File: config.mk
export PLATFORM = asap7
export DESIGN_NAME = map_tile_renderer_flat
export DESIGN_NICKNAME = d
export VERILOG_FILES = /design/src/rtl/map_tile_renderer_pkg.sv /design/src/rtl/map_tile_renderer_if.sv /design/src/rtl/map_tile_renderer.sv /design/src/flat_wrapper.sv
export SDC_FILE = /design/constraint.sdc
export NUM_CORES = 1
export LEC_CHECK = 0
export ABC_AREA = 1
export BUFFER_PORTS_ARGS = -buffer_cell BUFx2_ASAP7_75t_R
export CAP_MARGIN = 10
export CORE_MARGIN = 2
export CORE_UTILIZATION = 61
export CORNER = BC
export DETAILED_ROUTE_END_ITERATION = 10
export GPL_ROUTABILITY_DRIVEN = 0
export PLACE_DENSITY_LB_ADDON = 0.3
export REMOVE_ABC_BUFFERS = 1
export SYNTH_ARGS = -nofsm -noshare
export SYNTH_HDL_FRONTEND = slang
export SYNTH_SLANG_ARGS = --single-unit
File: constraint.sdc
# times in ps, capacitances in fF
create_clock -name Clk -period 463 [get_ports Clk]
set_input_delay 46.3 -clock Clk [delete_from_list [all_inputs] [get_ports Clk]]
set_output_delay 46.3 -clock Clk [all_outputs]
set_load 3 [all_outputs]
File: src/rtl/map_tile_renderer_pkg.sv
// map_pkg: shared map geometry, address widths and tile code type for the map tile renderer.
// No ports; imported by the interface and the renderer.
package map_pkg;
   localparam int TILE_W      = 16;
   localparam int MAP_COLS    = 40;
   localparam int MAP_ROWS    = 30;
   localparam int TILE_ADDR_W = 11;
   localparam int FONT_ADDR_W = 5;
   typedef enum logic {FILL = 1'b0, WALL = 1'b1} tile_code_t;
endpackage

File: src/rtl/map_tile_renderer_if.sv
// map_tile_renderer_if: bundle between the renderer and its surroundings (VGA coords, map RAM, font ROM, outputs).
// master: drives draw coords, frame_end, RAM/ROM read data; slave: the renderer, drives addresses and pixel results.
interface map_tile_renderer_if;
   import map_pkg::*;
   logic                   pix_valid;
   logic [9:0]             DrawX;
   logic [9:0]             DrawY;
   logic                   frame_end;
   logic [TILE_ADDR_W-1:0] tile_addr;
   tile_code_t             tile_code;
   logic [FONT_ADDR_W-1:0] font_addr;
   logic [TILE_W-1:0]      font_data;
   logic                   is_wall;
   logic                   out_valid;
   logic [9:0]             OutX;
   logic [9:0]             OutY;
   logic [18:0]            wall_count;
   modport master (
      output pix_valid, DrawX, DrawY, frame_end, tile_code, font_data,
      input  tile_addr, font_addr, is_wall, out_valid, OutX, OutY, wall_count
   );
   modport slave (
      input  pix_valid, DrawX, DrawY, frame_end, tile_code, font_data,
      output tile_addr, font_addr, is_wall, out_valid, OutX, OutY, wall_count
   );
endinterface

File: src/rtl/map_tile_renderer.sv
// map_tile_renderer: 3-stage pipeline turning a draw coordinate into a wall flag via map RAM and font ROM, plus per-frame wall pixel count.
// Ports: Clk (pixel clock), Reset_n (async active-low), bus (slave: DrawX/DrawY/pix_valid/frame_end in,
// tile_addr/tile_code map RAM, font_addr/font_data font ROM, is_wall/out_valid/OutX/OutY/wall_count out).
module map_tile_renderer #(
   parameter int TILE_W   = map_pkg::TILE_W,
   parameter int MAP_COLS = map_pkg::MAP_COLS,
   parameter int MAP_ROWS = map_pkg::MAP_ROWS,
   parameter int MAP_X0   = 0,
   parameter int MAP_Y0   = 0
) (
   input logic                Clk,
   input logic                Reset_n,
   map_tile_renderer_if.slave bus
);
   import map_pkg::*;
   localparam int SH = $clog2(TILE_W);
   localparam logic [10:0] X_LO = 11'(MAP_X0);
   localparam logic [10:0] X_HI = 11'(MAP_X0 + MAP_COLS * TILE_W);
   localparam logic [10:0] Y_LO = 11'(MAP_Y0);
   localparam logic [10:0] Y_HI = 11'(MAP_Y0 + MAP_ROWS * TILE_W);
   logic [9:0]        w_lx, w_ly;
   logic              w_in_map;
   logic [18:0]       w_cnt;
   logic              r_v1, r_in1, r_v2, r_in2;
   logic [SH-1:0]     r_lx1, r_ly1, r_lx2;
   logic [9:0]        r_x1, r_y1, r_x2, r_y2;
   logic [TILE_W-1:0] r_row2;
   logic              r_valid, r_wall;
   logic [9:0]        r_ox, r_oy;
   logic [18:0]       r_cnt, r_wc;
   assign w_lx = bus.DrawX - X_LO[9:0];
   assign w_ly = bus.DrawY - Y_LO[9:0];
   assign w_in_map = {1'b0, bus.DrawX} >= X_LO && {1'b0, bus.DrawX} < X_HI &&
                     {1'b0, bus.DrawY} >= Y_LO && {1'b0, bus.DrawY} < Y_HI;
   assign bus.tile_addr = w_in_map ? TILE_ADDR_W'(w_ly[9:SH]) * TILE_ADDR_W'(MAP_COLS) + TILE_ADDR_W'(w_lx[9:SH]) : '0;
   // Off-map pixels fetch the fill glyph so stale RAM data never reaches the font ROM
   assign bus.font_addr = {bus.tile_code & r_in1, r_ly1};
   // Counter saturates instead of wrapping
   assign w_cnt = r_cnt + 19'(r_valid & r_wall & ~&r_cnt);
   assign bus.out_valid  = r_valid;
   assign bus.is_wall    = r_wall;
   assign bus.OutX       = r_ox;
   assign bus.OutY       = r_oy;
   assign bus.wall_count = r_wc;
   always_ff @(posedge Clk or negedge Reset_n) begin
      if (!Reset_n) begin
         {r_v1, r_in1, r_lx1, r_ly1, r_x1, r_y1} <= '0;
         {r_v2, r_in2, r_lx2, r_x2, r_y2, r_row2} <= '0;
         {r_valid, r_wall, r_ox, r_oy, r_cnt, r_wc} <= '0;
      end else begin
         r_v1   <= bus.pix_valid;
         r_in1  <= w_in_map;
         r_lx1  <= w_lx[SH-1:0];
         r_ly1  <= w_ly[SH-1:0];
         r_x1   <= bus.DrawX;
         r_y1   <= bus.DrawY;
         r_v2   <= r_v1;
         r_in2  <= r_in1;
         r_lx2  <= r_lx1;
         r_x2   <= r_x1;
         r_y2   <= r_y1;
         r_row2 <= bus.font_data;
         r_valid <= r_v2;
         // Bit TILE_W-1 is the leftmost pixel, so the column index is inverted
         r_wall  <= r_v2 & r_in2 & r_row2[~r_lx2];
         r_ox    <= r_v2 ? r_x2 : r_ox;
         r_oy    <= r_v2 ? r_y2 : r_oy;
         r_cnt   <= bus.frame_end ? '0 : w_cnt;
         r_wc    <= bus.frame_end ? w_cnt : r_wc;
      end
   end
endmodule

File: src/flat_wrapper.sv
// flat-port wrapper written by rule: the top's interface ports become plain ports
module map_tile_renderer_flat import map_pkg::*;
#(
   parameter int TILE_W   = map_pkg::TILE_W,
   parameter int MAP_COLS = map_pkg::MAP_COLS,
   parameter int MAP_ROWS = map_pkg::MAP_ROWS,
   parameter int MAP_X0   = 0,
   parameter int MAP_Y0   = 0
)
  (Clk, Reset_n, bus_pix_valid, bus_DrawX, bus_DrawY, bus_frame_end, bus_tile_code, bus_font_data, bus_tile_addr, bus_font_addr, bus_is_wall, bus_out_valid, bus_OutX, bus_OutY, bus_wall_count);
  map_tile_renderer_if bus_i ();
  input logic Clk;
  input logic Reset_n;
  input wire logic [$bits(bus_i.pix_valid)-1:0] bus_pix_valid;
  input wire logic [$bits(bus_i.DrawX)-1:0] bus_DrawX;
  input wire logic [$bits(bus_i.DrawY)-1:0] bus_DrawY;
  input wire logic [$bits(bus_i.frame_end)-1:0] bus_frame_end;
  input wire logic [$bits(bus_i.tile_code)-1:0] bus_tile_code;
  input wire logic [$bits(bus_i.font_data)-1:0] bus_font_data;
  output wire logic [$bits(bus_i.tile_addr)-1:0] bus_tile_addr;
  output wire logic [$bits(bus_i.font_addr)-1:0] bus_font_addr;
  output wire logic [$bits(bus_i.is_wall)-1:0] bus_is_wall;
  output wire logic [$bits(bus_i.out_valid)-1:0] bus_out_valid;
  output wire logic [$bits(bus_i.OutX)-1:0] bus_OutX;
  output wire logic [$bits(bus_i.OutY)-1:0] bus_OutY;
  output wire logic [$bits(bus_i.wall_count)-1:0] bus_wall_count;
  assign bus_i.pix_valid = bus_pix_valid;
  assign bus_i.DrawX = bus_DrawX;
  assign bus_i.DrawY = bus_DrawY;
  assign bus_i.frame_end = bus_frame_end;
  assign bus_i.tile_code = bus_tile_code;
  assign bus_i.font_data = bus_font_data;
  assign bus_tile_addr = bus_i.tile_addr;
  assign bus_font_addr = bus_i.font_addr;
  assign bus_is_wall = bus_i.is_wall;
  assign bus_out_valid = bus_i.out_valid;
  assign bus_OutX = bus_i.OutX;
  assign bus_OutY = bus_i.OutY;
  assign bus_wall_count = bus_i.wall_count;
  map_tile_renderer #(.TILE_W(TILE_W), .MAP_COLS(MAP_COLS), .MAP_ROWS(MAP_ROWS), .MAP_X0(MAP_X0), .MAP_Y0(MAP_Y0)) u_core (.Clk(Clk), .Reset_n(Reset_n), .bus(bus_i));
endmodule
File: asap7_excerpts/config.mk
# From asap7/config.mk (excerpt)
# The design's config.mk overrides what is set with ?=.
export DONT_USE_CELLS          = *x1p*_ASAP7* *xp*_ASAP7*
export DONT_USE_CELLS          += SDF* ICG*
export IO_PLACER_H             ?= M4
export IO_PLACER_V             ?= M5
export PLACE_DENSITY ?= 0.60
export MIN_ROUTING_LAYER       ?= M2
export MIN_CLK_ROUTING_LAYER   ?= M4
export MAX_ROUTING_LAYER       ?= M7
File: asap7_excerpts/tech.lef
# From asap7/lef/asap7_tech_1x_201209.lef (excerpt)
LAYER M2
  TYPE ROUTING ;
  DIRECTION HORIZONTAL ;
  WIDTH 0.018 ;
  PITCH 0.045 0.036 ;
END M2
LAYER M3
  TYPE ROUTING ;
  DIRECTION VERTICAL ;
  PITCH 0.036 ;
  WIDTH 0.018 ;
END M3
LAYER M4
  TYPE ROUTING ;
  DIRECTION HORIZONTAL ;
  PITCH 0.048 ;
  WIDTH 0.024 ;
END M4
LAYER M5
  TYPE ROUTING ;
  DIRECTION VERTICAL ;
  PITCH 0.048 ;
  WIDTH 0.024 ;
END M5
LAYER M6
  TYPE ROUTING ;
  DIRECTION HORIZONTAL ;
  PITCH 0.064 ;
  WIDTH 0.032 ;
END M6
LAYER M7
  TYPE ROUTING ;
  DIRECTION VERTICAL ;
  PITCH 0.064 ;
  WIDTH 0.032 ;
  TYPE ROUTING ;
  DIRECTION VERTICAL ;
END M7
# From asap7/lef/asap7sc7p5t_28_R_1x_220121a.lef (excerpt)
SITE asap7sc7p5t
  CLASS CORE ;
  SIZE 0.054 BY 0.270 ;
END asap7sc7p5t
File: asap7_excerpts/setRC.tcl
# From asap7/setRC.tcl (excerpt)
# kohm/um and fF/um, for estimates until the routed wires are extracted.
set_layer_rc -layer M2 -resistance 4.62311E-02 -capacitance 1.84542E-01
set_layer_rc -layer M3 -resistance 3.63251E-02 -capacitance 1.53955E-01
set_layer_rc -layer M4 -resistance 2.03083E-02 -capacitance 1.89434E-01
set_layer_rc -layer M5 -resistance 1.93005E-02 -capacitance 1.71593E-01
set_layer_rc -layer M6 -resistance 1.18619E-02 -capacitance 1.76146E-01
set_layer_rc -layer M7 -resistance 1.25311E-02 -capacitance 1.47030E-01
set_wire_rc -signal -resistance 3.23151E-02 -capacitance 1.73323E-01
set_wire_rc -clock -resistance 5.13971E-02 -capacitance 1.44549E-01
File: asap7_excerpts/cells.lib
/* Excerpt of the cell library that the flow read, with its values unchanged. Cells: for some kinds
   of gate, the type with the most total area after synthesis (run 1). Some cells of the worst setup
   path after layout (run 1) are included. Delay tables are given for some arcs of that path, cut to
   the rows and columns near its slews and loads. Where several tables fit an arc's edges, the
   slowest sets its delay; tables that set no delay on this path are left out. All files have the
   units and conditions of the first. Other cells, attributes and tables are omitted. */
/* asap7/lib/NLDM/asap7sc7p5t_AO_RVT_FF_nldm_211120.lib.gz */
library (asap7sc7p5t_AO_RVT_FF_nldm_211120) {
  delay_model : table_lookup;
  capacitive_load_unit (1,ff);
  leakage_power_unit : "1pW";
  time_unit : "1ps";
  voltage_unit : "1V";
  nom_temperature : 0;
  nom_voltage : 0.77;
  operating_conditions (PVT_0P77V_0C) {
    process : 1;
    temperature : 0;
    voltage : 0.77;
  }
  cell (AO21x1_ASAP7_75t_R) {
    area : 0.08748;
    leakage_power () {
      value : 82.0151;
    }
    pin (Y) {
      direction : output;
      function : "(A1 * A2) + (B)";
    }
    pin (A1) {
      direction : input;
      capacitance : 0.620008;
    }
    pin (A2) {
      direction : input;
      capacitance : 0.634173;
    }
    pin (B) {
      direction : input;
      capacitance : 0.634463;
    }
  }
}
/* asap7/lib/NLDM/asap7sc7p5t_INVBUF_RVT_FF_nldm_220122.lib.gz */
library (asap7sc7p5t_INVBUF_RVT_FF_nldm_211120) {
  lu_table_template (delay_template_7x7_x1) {
    variable_1 : input_net_transition;
    variable_2 : total_output_net_capacitance;
  }
  cell (BUFx2_ASAP7_75t_R) {
    area : 0.0729;
    pin (Y) {
      direction : output;
      function : "A";
      timing () {
        related_pin : "A";
        timing_sense : positive_unate;
        timing_type : combinational;
        cell_fall (delay_template_7x7_x1) {
          index_1 ("5, 10");
          index_2 ("1.44, 2.88, 5.76, 11.52");
          values ( \
            "13.3951, 15.6055, 19.421, 26.363", \
            "15.033, 17.2451, 21.0313, 27.9712" \
          );
        }
      }
    }
    pin (A) {
      direction : input;
      capacitance : 0.577042;
    }
  }
  cell (INVx1_ASAP7_75t_R) {
    area : 0.04374;
    leakage_power () {
      value : 32.6162;
    }
    pin (Y) {
      direction : output;
      function : "!A";
      timing () {
        related_pin : "A";
        timing_sense : negative_unate;
        timing_type : combinational;
        cell_fall (delay_template_7x7_x1) {
          index_1 ("20, 40");
          index_2 ("1.44, 2.88");
          values ( \
            "10.1602, 14.3589", \
            "13.0167, 18.6943" \
          );
        }
      }
    }
    pin (A) {
      direction : input;
      capacitance : 0.683716;
    }
  }
}
/* asap7/lib/NLDM/asap7sc7p5t_SIMPLE_RVT_FF_nldm_211120.lib.gz */
library (asap7sc7p5t_SIMPLE_RVT_FF_nldm_250407) {
  lu_table_template (delay_template_7x7) {
    variable_1 : input_net_transition;
    variable_2 : total_output_net_capacitance;
  }
  cell (AND2x2_ASAP7_75t_R) {
    area : 0.08748;
    pin (Y) {
      direction : output;
      function : "(A * B)";
      timing () {
        related_pin : "B";
        timing_sense : positive_unate;
        timing_type : combinational;
        cell_fall (delay_template_7x7) {
          index_1 ("5, 10, 20, 40");
          index_2 ("1.44, 2.88");
          values ( \
            "13.9294, 16.1726", \
            "15.5715, 17.8149", \
            "18.7696, 20.9977", \
            "23.5796, 25.9486" \
          );
        }
      }
    }
    pin (A) {
      direction : input;
      capacitance : 0.565527;
    }
    pin (B) {
      direction : input;
      capacitance : 0.577011;
    }
  }
  cell (AND3x1_ASAP7_75t_R) {
    area : 0.08748;
    pin (Y) {
      direction : output;
      function : "(A * B * C)";
      timing () {
        related_pin : "B";
        timing_sense : positive_unate;
        timing_type : combinational;
        cell_rise (delay_template_7x7) {
          index_1 ("20, 40");
          index_2 ("1.44, 2.88");
          values ( \
            "22.1907, 26.653", \
            "24.9614, 29.5257" \
          );
        }
      }
      timing () {
        related_pin : "C";
        timing_sense : positive_unate;
        timing_type : combinational;
        cell_fall (delay_template_7x7) {
          index_1 ("10, 20");
          index_2 ("0.72, 1.44, 2.88");
          values ( \
            "13.1027, 15.0537, 18.5917", \
            "15.9746, 17.9579, 21.5274" \
          );
        }
      }
    }
    pin (A) {
      direction : input;
      capacitance : 0.653322;
    }
    pin (B) {
      direction : input;
      capacitance : 0.612447;
    }
    pin (C) {
      direction : input;
      capacitance : 0.645417;
    }
  }
  cell (FAx1_ASAP7_75t_R) {
    area : 0.20412;
    pin (CON) {
      direction : output;
      function : "(!A * !B) + (!A * !CI) + (!B * !CI)";
    }
    pin (SN) {
      direction : output;
      function : "(A * B * !CI) + (A * !B * CI) + (!A * B * CI) + (!A * !B * !CI)";
      timing () {
        related_pin : "CI";
        timing_sense : positive_unate;
        timing_type : combinational;
        when : "(!A * B)";
        cell_fall (delay_template_7x7) {
          index_1 ("10, 20");
          index_2 ("0.72, 1.44");
          values ( \
            "27.638, 36.8233", \
            "30.5261, 39.8049" \
          );
        }
      }
    }
    pin (A) {
      direction : input;
      capacitance : 2.04328;
    }
    pin (B) {
      direction : input;
      capacitance : 2.24198;
    }
    pin (CI) {
      direction : input;
      capacitance : 1.65129;
    }
  }
  cell (NAND2x1_ASAP7_75t_R) {
    area : 0.08748;
    pin (Y) {
      direction : output;
      function : "(!A) + (!B)";
      timing () {
        related_pin : "B";
        timing_sense : negative_unate;
        timing_type : combinational;
        cell_fall (delay_template_7x7) {
          index_1 ("20, 40");
          index_2 ("1.44, 2.88");
          values ( \
            "9.95867, 13.8238", \
            "12.2779, 17.3905" \
          );
        }
      }
    }
    pin (A) {
      direction : input;
      capacitance : 1.07898;
    }
    pin (B) {
      direction : input;
      capacitance : 1.08055;
    }
  }
  cell (NOR2x1_ASAP7_75t_R) {
    area : 0.08748;
    cell_leakage_power : 45.8729;
    leakage_power () {
      value : 45.8729;
    }
    pin (Y) {
      direction : output;
      function : "(!A * !B)";
    }
    pin (A) {
      direction : input;
      capacitance : 1.08944;
    }
    pin (B) {
      direction : input;
      capacitance : 1.10419;
    }
  }
  cell (XOR2x2_ASAP7_75t_R) {
    area : 0.16038;
    cell_leakage_power : 157.72;
    leakage_power () {
      value : 157.72;
    }
    pin (Y) {
      direction : output;
      function : "(A * !B) + (!A * B)";
    }
    pin (A) {
      direction : input;
      capacitance : 0.995826;
    }
    pin (B) {
      direction : input;
      capacitance : 1.08174;
    }
  }
}
/* asap7/lib/NLDM/asap7sc7p5t_SEQ_RVT_FF_nldm_220123.lib */
library (asap7sc7p5t_SEQ_RVT_FF_nldm_220123) {
  cell (DFFASRHQNx1_ASAP7_75t_R) {
    area : 0.37908;
    leakage_power () {
      value : 190.671;
    }
    pin (QN) {
      direction : output;
      function : "IQN";
    }
    pin (CLK) {
      direction : input;
      capacitance : 0.503152;
    }
    pin (D) {
      direction : input;
      capacitance : 0.623429;
    }
    pin (RESETN) {
      direction : input;
      capacitance : 0.802909;
    }
    pin (SETN) {
      direction : input;
      capacitance : 1.16446;
    }
    ff (IQN,IQNN) {
      clear : "!SETN";
      clocked_on : "CLK";
      next_state : "!D";
      preset : "!RESETN";
    }
  }
}
# Word level (Yosys, flattened, before mapping)
# Cells that the tools add are included.
[classes]
addsub = 2
n_mul = 1
n_lt_le_gt_ge = 3
n_mux = 4
n_bitwise = 6
n_reduce_logical = 3
[ops]
columns = ["operator", "n"]
rows = [
  ["$add 19x19->19", 1],
  ["$and 19x1->19", 1],
  ["$mux 19", 1],
  ["$reduce_and 19->1", 1],
  ["$add 11x6->11", 1],
  ["$mux 11", 1],
  ["$lt 10x10->1 const B", 1],
  ["$lt 10x9->1 const B", 1],
  ["$mul 6x3->8 const B", 1],
  ["$lt 4x5->1 const B", 1],
  ["$and 1x1->1", 4],
  ["$bmux 1 s4", 1],
  ["$not 4->4", 1],
  ["$logic_and 1x1->1", 1],
  ["$logic_not 1->1", 1],
  ["$mux 1", 1],
]
[totals]
ff_bits = 132
in_bits = 41
output_inout_bits = 57

# Logic depth before layout (Yosys ltp)
# Gate-level depths: netlist (run 1).
[logic_depth]
word_depth = 5
depth_mapped = 11
ltp_nobuf = 11

# Least setup slack after synthesis (run 1)
# OpenSTA, ideal clock, no wires.
[synth_path]
path_type = "input port to output port"
from = "input port bus_DrawY[5]"
to = "output port bus_tile_addr[9]"
t_arrival_ps = 203.4
required_time_ps = 416.7
setup_slack_ps = 213.3
stages = 9
n_path_buf = 0
cell_sequence = "XOR2x2 > AND2x2 > FAx1 > INVx1 > FAx1 > INVx1 > AND3x1 > NAND2x1 > AND3x1"
[synth_between]
elab_chain_cells = 3
[synth_lines]
columns = ["item", "line", "text"]
rows = [
  ["start: declaration", "flat_wrapper.sv:16", "input wire logic [$bits(bus_i.DrawY)-1:0] bus_DrawY;"],
  ["$mul 6x3->8 / $lt 10x9->1 (equally long branches)", "map_tile_renderer.sv:35, map_tile_renderer.sv:34", ""],
  ["$add 11x6->11 / $logic_and 1x1->1 (equally long branches)", "map_tile_renderer.sv:35, map_tile_renderer.sv:34", ""],
  ["$mux 11 *", "map_tile_renderer.sv:35", "assign bus.tile_addr = w_in_map ? TILE_ADDR_W'(w_ly[9:SH]) * TILE_ADDR_W'(MAP_COLS) + TILE_ADDR_W'(w_lx[9:SH]) ..."],
  ["end: declaration", "flat_wrapper.sv:20", "output wire logic [$bits(bus_i.tile_addr)-1:0] bus_tile_addr;"],
]
# Mark *: on every way between the ends. The rest lies on a longest branch, timed or not.

# Final worst setup path (run 1)
[layout_path]
from = "input port bus_DrawY[4]"
to = "output port bus_tile_addr[9]"
# Same word-level chain as after synthesis.

# The excerpt's cells in the synthesized netlist (run 1)
[synth_cell_usage]
columns = ["cell_type", "n", "area_um2"]
rows = [
  ["DFFASRHQNx1", 120, 45.490],
  ["NOR2x1", 70, 6.124],
  ["INVx1", 87, 3.805],
  ["AO21x1", 37, 3.237],
  ["XOR2x2", 14, 2.245],
  ["NAND2x1", 21, 1.837],
  ["BUFx2", 17, 1.239],
  ["AND2x2", 13, 1.137],
  ["FAx1", 4, 0.816],
  ["AND3x1", 7, 0.612],
  ["types not in the excerpt (16)", 67, 8.252],
  ["total", 457, 74.795],
]

# Slew, load and delay along the final worst setup path (run 1)
# Loads are pin plus wire capacitance. Wire resistance can move a delay away from a plain table lookup.
[layout_path_start]
path_type = "input port to output port"
input_arrival_ps = 46.3
[layout_arcs]
columns = ["cell_type", "pins", "edges", "input_wire_delay_ps", "in_slew_ps", "fanout", "load_cap_fF", "cell_delay_ps", "t_out_ps"]
rows = [
  ["BUFx2", "A->Y", "fall->fall", 0.1, 0.2, 1, 0.75, 10.7, 57.1],
  ["BUFx2", "A->Y", "fall->fall", 0.1, 5.2, 1, 0.90, 12.6, 69.8],
  ["BUFx2", "A->Y", "fall->fall", 0.1, 5.6, 5, 4.81, 18.0, 87.9],
  ["AND2x2", "B->Y", "fall->fall", 0.8, 16.3, 2, 2.14, 18.6, 107.2],
  ["AND2x2", "B->Y", "fall->fall", 0.2, 9.2, 1, 1.94, 16.0, 123.5],
  ["FAx1", "CI->CON", "fall->rise", 0.2, 8.7, 1, 1.05, 16.3, 140.0],
  ["INVx1", "A->Y", "rise->fall", 0.1, 28.1, 1, 2.03, 13.1, 153.3],
  ["FAx1", "CI->SN", "fall->fall", 0.3, 17.0, 1, 1.30, 36.9, 190.5],
  ["INVx1", "A->Y", "fall->rise", 0.2, 30.0, 3, 2.28, 16.5, 207.1],
  ["AND3x1", "B->Y", "rise->rise", 0.2, 21.1, 2, 2.53, 25.6, 232.9],
  ["NAND2x1", "B->Y", "rise->fall", 0.3, 20.0, 2, 2.14, 11.8, 245.0],
  ["AND3x1", "C->Y", "fall->fall", 0.1, 15.7, 1, 0.82, 15.0, 260.0],
  ["BUFx2", "A->Y", "fall->fall", 0.1, 7.4, 1, 3.42, 16.8, 277.0],
]
[layout_path_end]
t_arrival_ps = 277.5
required_time_ps = 416.7
setup_slack_ps = 139.2

==> results of run 1 <==
-- power breakdown --
part,internal [mW],leakage [nW],switching [mW]
logic,0.0581,24.3,0.0822
clock network,0.249,4.50,0.180
registers,0.312,13.7,0.00960
total,0.619,42.5,0.272
-- per-layer routing --
| metal | GRT usage, % | vias up |
|---|---|---|
| M1 | - | 1816 |
| M2 | 14.7 | 2748 |
| M3 | 18.2 | 378 |
| M4 | 4.21 | 79 |
| M5 | 2.59 | 0 |
| M6 | 0 | 0 |
| M7 | 0 | - |
-- cell usage after synthesis, types with 6 or more instances --
cell type / number
NOR2x2: 6
OAI21x1: 10
AND2x2: 13
OA21x2: 6
AND3x1: 7
NAND2x1: 21
AOI21x1: 23
XOR2x2: 14
BUFx2: 17
NOR2x1: 70
INVx1: 87
DFFASRHQNx1: 120
AO21x1: 37
-- layout by cell type, fill, tap and decap left out, types with 7 or more instances in the layout --
cell and count:
INVx1 87, NOR2x1 70, AND2x2 13, AOI21x1 23, BUFx2 167, AND3x1 7
NAND2x1 21, BUFx10 16, XOR2x2 14, AO21x1 37, DFFASRHQNx1 120, TIEHIx1 120
OAI21x1 10
-- flip-flops by register name (all words and copies together) (netlist names), 3 cells and up --
name,count
u_core.r_lx2,3
u_core.r_y1,7
u_core.r_cnt,19
u_core.r_row2,16
u_core.r_lx1,3
u_core.bus.OutX,10
u_core.r_y2,10
u_core.bus.OutY,10
u_core.r_x2,7
u_core.bus.wall_count,19
u_core.r_ly1,3
u_core.r_x1,7
-- worst paths after layout --
kind,start,end,slack [ps],depth (start not counted)
hold / removal,bus_DrawX[9],u_core.r_x1[9],2,2
setup reg to reg,u_core.r_cnt[6],u_core.bus.wall_count[16],234,10
max in group asynchronous,Reset_n,u_core.r_v1,389,2
setup / recovery,bus_DrawY[4],bus_tile_addr[9],139,13
min in group asynchronous,Reset_n,u_core.bus.OutY[0],5,2
hold reg to reg,u_core.r_x1[9],u_core.r_x2[9],30,1
-- worst max-delay path: cells and delay by family --
family / cells / cell delay (ps)
fa+ha+maj: 2 / 53
simple gates: 5 / 87
buf+inv: 6 / 88
-- repair_timing --
item,4_1_cts,5_1_grt
hold buffers,66,4
resized for setup,0,0
endpoints found under the hold margin,37,4
endpoints found under the setup margin,0,0
-- layout make-up --
cell class / count / area (um^2) / area share (%)
clock inverter: 13 / 1.12 / 1.14
multi-input combinational: 229 / 24.0 / 24.3
timing repair buffer: 170 / 12.7 / 12.9
tap: 80 / 2.33 / 2.36
tie: 120 / 5.25 / 5.31
sequential: 120 / 45.5 / 46.1
clock buffer: 19 / 3.83 / 3.88
inverter: 90 / 3.98 / 4.03
-- cell families (layout without fill, tap and decap cells) --
| group | count (synthesis) | in the layout |
|---|---|---|
| buffers and inverters | 107 | 292 |
| AND/OR/NAND/NOR | 128 | 128 |
| other | 1 | 120 |
| AO/OA/AOI/OAI | 77 | 77 |
| flip-flops | 120 | 120 |
| XOR/XNOR | 20 | 20 |
| adder cells (fa/ha/maj) | 4 | 4 |
==> reports/results.md, run 1 <==
- **final worst clock skew** 4.68 ps
- **top routing layer used** M5
- **flip-flop cell with the highest count after synthesis** DFFASRHQNx1
- **biggest cell delay along the critical path** 37 ps
- **detailed-route wire length per cell** 1.80 um
- **number of hold violations in the final report** 0
- **detailed placer's ending HPWL** 928 um
- **Max Fclk** 3.09 GHz
- **TritonCTS clock tree** done
- **DR vias** 5021
- **Tightest Hold Check Type** input pin to flop
- **via count of the first global-routing pass** 4974
- **core area** 119 um^2
- **M2 Routed Length** 446 um
- **endpoint arrival time on the critical path** 278 ps
- **dominant combinational cell family by area after synthesis** simple AND/OR/NAND/NOR gates
- **final net count** 793
- **Total Wirelength** 1510 um
- **number of antenna diodes** 0
- **classification of the worst setup path** input pin to primary output
- **unrepaired setup endpoints after global routing** false
- **Placed Cells incl. Taps** 737
- **die boundary height** 15.1 um
- **post-synth cell types** 26
- **root buffer selected by CTS** BUFx4
- **Critical Path Sink Type** primary output
- **count of buffers added by post-CTS timing repair for setup** 0
- **final design area excluding fillers** 98.8 um^2
- **share of the synthesized area in compound gates (AO/OA/AOI/OAI)** 10.5%
- **share of the clock period used by the worst path after layout** 69.9%
- **filler cell count in the final layout** 446
- **Top cell by count, worst path** BUFx2
- **Final setup violation count** 0
- **top cell type's share of synthesized area** 60.8%
- **Worst EP required** 417 ps
- **leakage power total** 42.5 nW
- **Synth area leader** DFFASRHQNx1
- **DRC** 0
- **basic-gate share of the synthesized area counting and, or, nand and nor cells** 16.2%
- **ordered cell list for the critical path** BUFx2 -> BUFx2 -> BUFx2 -> AND2x2 -> AND2x2 -> FAx1 -> INVx1 -> FAx1 -> INVx1 -> AND3x1 -> NAND2x1 -> AND3x1 -> BUFx2
- **Area Overhead vs Synth** 32.1%
- **I/O pin count** 98
- **Max H-tree Level** 4
- **proportion of synthesized chip area in sequential cells** 60.8%
- **nature of the critical path startpoint** input pin
- **via/cell ratio** 5.97
- **maximum clock insertion buffer count** 2
- **worst-case setup slack after placement** 173 ps
- **pin slew with the least headroom to its limit** 259 ps
- **clock edge transition at the registers on the reported setup and hold paths** 12 ps
- **Power Total** 0.891 mW
- **Placement Cell Area** 88.3 um^2
- **total of warnings raised by yosys** 1
- **Die Wd** 15.1 um
- **number of synthesized register bits** 120
- **Core Util, Final** 83.0%
- **xor and xnor area share after synthesis** 4.33%
- **Die ar.** 227 um^2
- **areal power density over the cells** 9020 nW/um^2
- **clock insertion delay at the later pin of the skew report** 62 ps
- **final instance count without filler cells** 841
- **worst relative slew slack** 19.2%
- **Initial DRT Pass Iterations** 4
- **shortest period the worst path allows** 324 ps
- **critical path peak fanout** 5
- **maximum number of pins on one net before global-route repair** 121
- **adder-cell share of the synthesized area** 1.09%
- **standard cell with the maximum stage delay on the critical path** FAx1
- **number of standard cells after synthesis** 457
- **Placement Rows** 40
- **total length of routed M4 wires** 183 um
- **Detail Route Antenna Nets** 0
- **overflow left after global routing** 0
- **Total Neg Setup Slack** 0 ps
- **fraction of layout instances using a drive strength above 1** 33.2%
- **first-pass GRT wire length** 2420 um
- **GRT Overall Usage** 8.16%
- **number of pins with negative max-slew slack in the final report** 0
- **hold_ws** 2.30 ps
- **min setup slack post-route** 139 ps
- **Initial Utilization** 62.9%
- **Maximum Capacitance Violations** 0
- **DRC marker count from the first detailed-route iteration** 250
- **async set-reset flop share out of synthesis** 100%
- **largest voltage drop on the vdd net** 6.23 mV
- **synthesized area per cell** 0.164 um^2
- **outcome** complete, no violations
- **Port Buffers** 97
- **Num CTS Buffers** 17
- **number of clock sinks** 120
- **cells taking the most area after synthesis** DFFASRHQNx1, NOR2x1, INVx1, AO21x1, AOI21x1
- **post-synthesis cell area** 74.8 um^2
- **M3 routed wirelength** 823 um
Note: power is estimated with default switching activity, not from simulation.
==> inputs of run 2 (changes only) <==
--- a/config.mk
+++ b/config.mk
@@ -5,11 +5,11 @@
 export SDC_FILE = /design/constraint.sdc
 export NUM_CORES = 1
 export LEC_CHECK = 0
-export ABC_AREA = 1
+export ABC_AREA = 0
 export BUFFER_PORTS_ARGS = -buffer_cell BUFx2_ASAP7_75t_R
 export CAP_MARGIN = 10
 export CORE_MARGIN = 2
-export CORE_UTILIZATION = 61
+export CORE_UTILIZATION = 57
 export CORNER = BC
 export DETAILED_ROUTE_END_ITERATION = 10
 export GPL_ROUTABILITY_DRIVEN = 0
==> constraint.sdc (replaced) <==
# times in ps, capacitances in fF
create_clock -name Clk -period 338 [get_ports Clk]
set_input_delay 33.8 -clock Clk [delete_from_list [all_inputs] [get_ports Clk]]
set_output_delay 33.8 -clock Clk [all_outputs]
set_load 3 [all_outputs]
==> reports/results.md, run 2 <==
- **outcome** complete, but fails checks
- **Max H-tree Level** 4
- **final net count** 827
- **TritonCTS clock tree** done
- **Tightest Hold Check Type** input pin to asynchronous set/reset pin
- **nature of the critical path startpoint** input pin
- **detailed placer's ending HPWL** 1000 um
- **die boundary height** 15.6 um
- **Total Neg Setup Slack** 0 ps
- **Placed Cells incl. Taps** 740
- **flip-flop cell with the highest count after synthesis** DFFASRHQNx1
- **DR vias** 5288
- **Initial DRT Pass Iterations** 4
- **violated checks** negative hold slack
- **kind of cell with the highest combined delay on the critical path** adder cells
- **synth cell count leaders** DFFASRHQNx1, INVx1, NAND2x1
- **hold_ws** -1.05 ps
- **critical path peak fanout** 7
- **first-pass GRT wire length** 2580 um
- **post-synth cell types** 36
- **leakage power total** 46.9 nW
- **M2 Routed Length** 483 um
- **Resized cells post-CTS** 0
- **Initial Utilization** 58.6%
- **final instance count without filler cells** 879
- **count of buffers added by post-CTS timing repair for setup** 0
- **endpoint arrival time on the critical path** 295 ps
- **Area Overhead vs Synth** 34.5%
- **largest voltage drop on the vdd net** 5.37 mV
- **biggest cell delay along the critical path** 55 ps
- **cells taking the most area after synthesis** DFFASRHQNx1, INVx1, NAND2x1, OA21x2, AND2x2
- **root buffer selected by CTS** BUFx4
- **Die Wd** 15.6 um
- **worst-case setup slack after placement** 37.9 ps
- **dominant combinational cell family by area after synthesis** simple AND/OR/NAND/NOR gates
- **adder-cell share of the synthesized area** 1.24%
- **via count of the first global-routing pass** 5117
- **number of hold violations in the final report** 2
- **Worst EP required** 304 ps
- **Placement Rows** 42
- **most frequent cell after synthesis** DFFASRHQNx1
- **Critical Path Sink Type** primary output
- **GRT Overall Usage** 8.21%
- **leading cell type in the layout, fill and taps excluded** BUFx2
- **fraction of layout instances using a drive strength above 1** 43.1%
- **DRC marker count from the first detailed-route iteration** 141
- **classification of the worst setup path** input pin to primary output
- **total buffers and inverters traversed by the critical path** 4
- **detailed-route wire length per cell** 1.86 um
- **Final setup violation count** 0
- **clock edge transition at the registers on the reported setup and hold paths** 11 ps
- **share of the synthesized area in compound gates (AO/OA/AOI/OAI)** 13.7%
- **final worst clock skew** 5.14 ps
- **overflow left after global routing** 0
- **Top cell by count, worst path** BUFx2
- **clock insertion delay at the later pin of the skew report** 63 ps
- **I/O pin count** 98
- **min setup slack post-route** 9.23 ps
- **ordered cell list for the critical path** BUFx2 -> BUFx2 -> XNOR2x1 -> NOR2x1 -> FAx1 -> INVx1 -> FAx1 -> OR4x1 -> AOI211x1 -> OA21x2 -> BUFx2
- **Port Buffers** 97
- **number of standard cells after synthesis** 455
- **Total Wirelength** 1630 um
- **standard cell with the maximum stage delay on the critical path** FAx1
- **unrepaired setup endpoints after global routing** false
- **number of pins with negative max-slew slack in the final report** 0
- **synthesized area per cell** 0.168 um^2
- **final design area excluding fillers** 103 um^2
- **via/cell ratio** 6.02
- **Num CTS Buffers** 17
- **areal power density over the cells** 11700 nW/um^2
- **share of the clock period used by the worst path after layout** 97.3%
- **DRC** 0
- **maximum number of pins on one net before global-route repair** 51
- **Die ar.** 243 um^2
- **top cell type's share of synthesized area** 59.6%
- **pin slew with the least headroom to its limit** 163 ps
- **shortest period the worst path allows** 329 ps
- **commonest cells after routing, fill and taps aside** BUFx2, DFFASRHQNx1, TIEHIx1
- **maximum clock insertion buffer count** 2
- **async set-reset flop share out of synthesis** 100%
- **worst relative slew slack** 49.0%
- **core area** 130 um^2
- **Detail Route Antenna Nets** 0
- **basic-gate share of the synthesized area counting and, or, nand and nor cells** 14.4%
- **Core Util, Final** 78.8%
- **Maximum Capacitance Violations** 0
- **total of warnings raised by yosys** 1
- **Placement Cell Area** 90.1 um^2
- **number of clock sinks** 120
- **proportion of synthesized chip area in sequential cells** 59.6%
- **M3 routed wirelength** 874 um
- **Synth area leader** DFFASRHQNx1
- **post-synthesis cell area** 76.4 um^2
- **number of antenna diodes** 0
- **number of synthesized register bits** 120
- **xor and xnor area share after synthesis** 3.86%
- **total length of routed M4 wires** 182 um
- **Max Fclk** 3.04 GHz
## run 2: what timing repair did
action | 4_1_cts | 5_1_grt
hold endpoints to repair | 39 | 2
hold buffers | 105 | 2
endpoints found under the setup margin | 0 | 0
## run 2: worst register-to-register path, stage delays in order (launching register included)
cell and delay (ps):
DFFASRHQNx1 54, OR4x1 49, OR3x1 32, OR3x2 32
XNOR2x1 23, AOI21x1 11
## run 2: path summary, 6_finish.rpt
check,cells after the start,startpoint,endpoint,slack [ps]
worst max-delay path,11,bus_DrawY[7],bus_tile_addr[10],9
worst min-delay path,2,Reset_n,u_core.bus.wall_count[12],-1
worst max register to register,5,u_core.bus.is_wall,u_core.bus.wall_count[17],120
worst min register to register,1,u_core.r_x1[6],u_core.r_x2[6],28
max in group asynchronous,3,Reset_n,u_core.bus.OutY[3],227
min in group Clk,3,bus_DrawY[4],u_core.r_y1[4],3
## run 2: report_power, final
part	total (mW)	switching (mW)	internal [mW]
Clock	0.574	0.246	0.328
Sequential	0.435	0.0141	0.421
Combinational	0.193	0.104	0.0886
Total	1.20	0.365	0.837
## run 2: cell type report
cell class | instances | area, um^2
Inverter | 92 | 4.02
Tie cell | 120 | 5.25
Sequential cell | 120 | 45.5
Timing Repair Buffer | 208 | 15.3
Clock inverter | 13 | 1.17
Fill cell | 539 | 27.7
Clock buffer | 19 | 3.67
Tap cell | 84 | 2.45
Multi-Input combinational cell | 223 | 25.4
## run 2: kinds of logic (layout without fill, tap and decap cells)
group,after synthesis,count (layout)
DFF,120,120
AOI/OAI and AO/OA,81,81
xor gates and xnor gates,18,18
adders and majority gates,5,5
buffers and inverters,111,332
other,1,120
and+or+nand+nor,119,119
## run 2: per-stage QoR
| step | power [mW] | hold slack [ps] |
|---|---|---|
| global placement | 0.602 | 30.9 |
| global route | 1.23 | 0.806 |
| detailed placement | 0.604 | 31.1 |
| floorplan | 0.545 | 16.9 |
| CTS | 1.20 | 0.532 |
| finish | 1.20 | -1.05 |
## run 2: routing by layer
layer	global-route usage [%]	up-vias	part of all wire (%)
M1	-	1942	-
M2	14.5	2892	30
M3	18.1	361	54
M4	3.69	93	11
M5	3.75	0	5.6
M6	0	0	0
M7	0	-	0
==> inputs of run 3 (changes only) <==
--- a/config.mk
+++ b/config.mk
@@ -15,6 +15,7 @@
 export GPL_ROUTABILITY_DRIVEN = 0
 export PLACE_DENSITY_LB_ADDON = 0.3
 export REMOVE_ABC_BUFFERS = 1
+export SETUP_SLACK_MARGIN = 10.0
 export SYNTH_ARGS = -nofsm -noshare
 export SYNTH_HDL_FRONTEND = slang
 export SYNTH_SLANG_ARGS = --single-unit
==> reports/results.md, run 3 (synthesized netlist as in run 2, its figures left out) <==
- **Die ar.** 243 um^2
- **die boundary height** 15.6 um
- **number of clock sinks** 120
- **overflow left after global routing** 0
- **clock insertion delay at the later pin of the skew report** 62 ps
- **via/cell ratio** 6.04
- **Worst EP required** 304 ps
- **DRC marker count from the first detailed-route iteration** 125
- **areal power density over the cells** 11700 nW/um^2
- **core area** 130 um^2
- **I/O pin count** 98
- **min setup slack post-route** 17.1 ps
- **detailed placer's ending HPWL** 1000 um
- **critical path peak fanout** 7
- **clock edge transition at the registers on the reported setup and hold paths** 11 ps
- **nature of the critical path startpoint** input pin
- **violated checks** negative hold slack
- **first-pass GRT wire length** 2580 um
- **Maximum Capacitance Violations** 0
- **Total Neg Setup Slack** 0 ps
- **number of antenna diodes** 0
- **worst-case setup slack after placement** 37.9 ps
- **unrepaired setup endpoints after global routing** false
- **worst relative slew slack** 49.4%
- **hold_ws** -0.694 ps
- **shortest period the worst path allows** 321 ps
- **Core Util, Final** 78.8%
- **leading cell type in the layout, fill and taps excluded** BUFx2
- **Tightest Hold Check Type** input pin to asynchronous set/reset pin
- **DRC** 0
- **Placement Rows** 42
- **maximum number of pins on one net before global-route repair** 51
- **Num CTS Buffers** 17
- **Max H-tree Level** 4
- **Area Overhead vs Synth** 34.6%
- **outcome** complete, but fails checks
- **commonest cells after routing, fill and taps aside** BUFx2, DFFASRHQNx1, TIEHIx1
- **Initial DRT Pass Iterations** 4
- **GRT Overall Usage** 8.21%
- **startpoint of the worst-slack reg-to-reg timing path** u_core.bus.is_wall
- **fraction of layout instances using a drive strength above 1** 43.3%
- **number of pins with negative max-slew slack in the final report** 0
- **TritonCTS clock tree** done
- **worst reg2reg endpoint** u_core.bus.wall_count[17]
- **Max Fclk** 3.12 GHz
- **final worst clock skew** 4.92 ps
- **detailed-route wire length per cell** 1.87 um
- **pin slew with the least headroom to its limit** 162 ps
- **DR vias** 5314
- **minimum setup slack among reg-to-reg paths** 120 ps
- **leakage power total** 47.0 nW
- **Total Wirelength** 1640 um
- **classification of the worst setup path** input pin to primary output
- **worst reg2reg path depth** 5
- **final instance count without filler cells** 880
- **largest voltage drop on the vdd net** 5.37 mV
- **endpoint arrival time on the critical path** 287 ps
- **Die Wd** 15.6 um
- **number of hold violations in the final report** 2
- **via count of the first global-routing pass** 5117
- **maximum clock insertion buffer count** 2
- **Critical Path Sink Type** primary output
- **Placed Cells incl. Taps** 740
- **Detail Route Antenna Nets** 0
- **Port Buffers** 97
- **share of the clock period used by the worst path after layout** 95.0%
- **final net count** 828
- **Initial Utilization** 58.6%
- **Final setup violation count** 0
- **root buffer selected by CTS** BUFx4
==> run 3: critical path, stage by stage <==
cell and delay, ps:
BUFx2 10, BUFx2 21, XNOR2x1 23, NOR2x1 14, FAx1 19, INVx1 14, FAx1 51, OR4x2 44
AOI211x1 16, OA21x2 20, BUFx2 17
==> run 3: how the worst max path moves through the flow <==
stage	startpoint	end	slack (ps)	depth (start not counted)
finish	bus_DrawY[7]	bus_tile_addr[10]	17	11
global route	bus_DrawY[7]	bus_tile_addr[10]	13	11
CTS	bus_DrawY[8]	bus_tile_addr[9]	26	11
detailed placement	bus_DrawY[8]	bus_tile_addr[9]	38	10
global placement	bus_DrawY[8]	bus_tile_addr[9]	44	10
floorplan	bus_DrawY[6]	bus_tile_addr[9]	85	8
==> run 3: power breakdown <==
group | switching [mW] | internal (mW)
Clock | 0.247 | 0.327
Combinational | 0.105 | 0.0899
Sequential | 0.0141 | 0.421
Total | 0.366 | 0.838
==> run 3: routing by layer <==
metal,GRT usage (%),part of all wire [%],routed length (um)
M3,18.1,53,873
M5,3.75,6.1,101
M6,0,0,0
M4,3.69,11,182
M7,0,0,0
M2,14.5,30,487
==> run 3: metrics by stage <==
step	instance area (um^2)	power, mW	hold WS [ps]
finish	103	1.20	-0.694
floorplan	80.2	0.545	16.9
detailed placement	90.1	0.604	31.1
CTS	103	1.20	0.532
global route	103	1.23	1.76
global placement	90.1	0.602	30.9
==> run 3: layout make-up <==
class                      count  area [um^2]
tie                          120         5.25
clock inverter                13         1.17
fill                         538         27.6
tap                           84         2.45
sequential                   120         45.5
timing repair buffer         209         15.4
multi-input combinational    223         25.4
inverter                      92         4.02
clock buffer                  19         3.67
==> run 3: repair_timing <==
item | 4_1_cts | 5_1_grt
hold endpoints to repair | 39 | 2
hold buffers | 105 | 2
endpoints found under the setup margin | 0 | 2
resized for setup | 0 | 1
setup buffers | 0 | 1
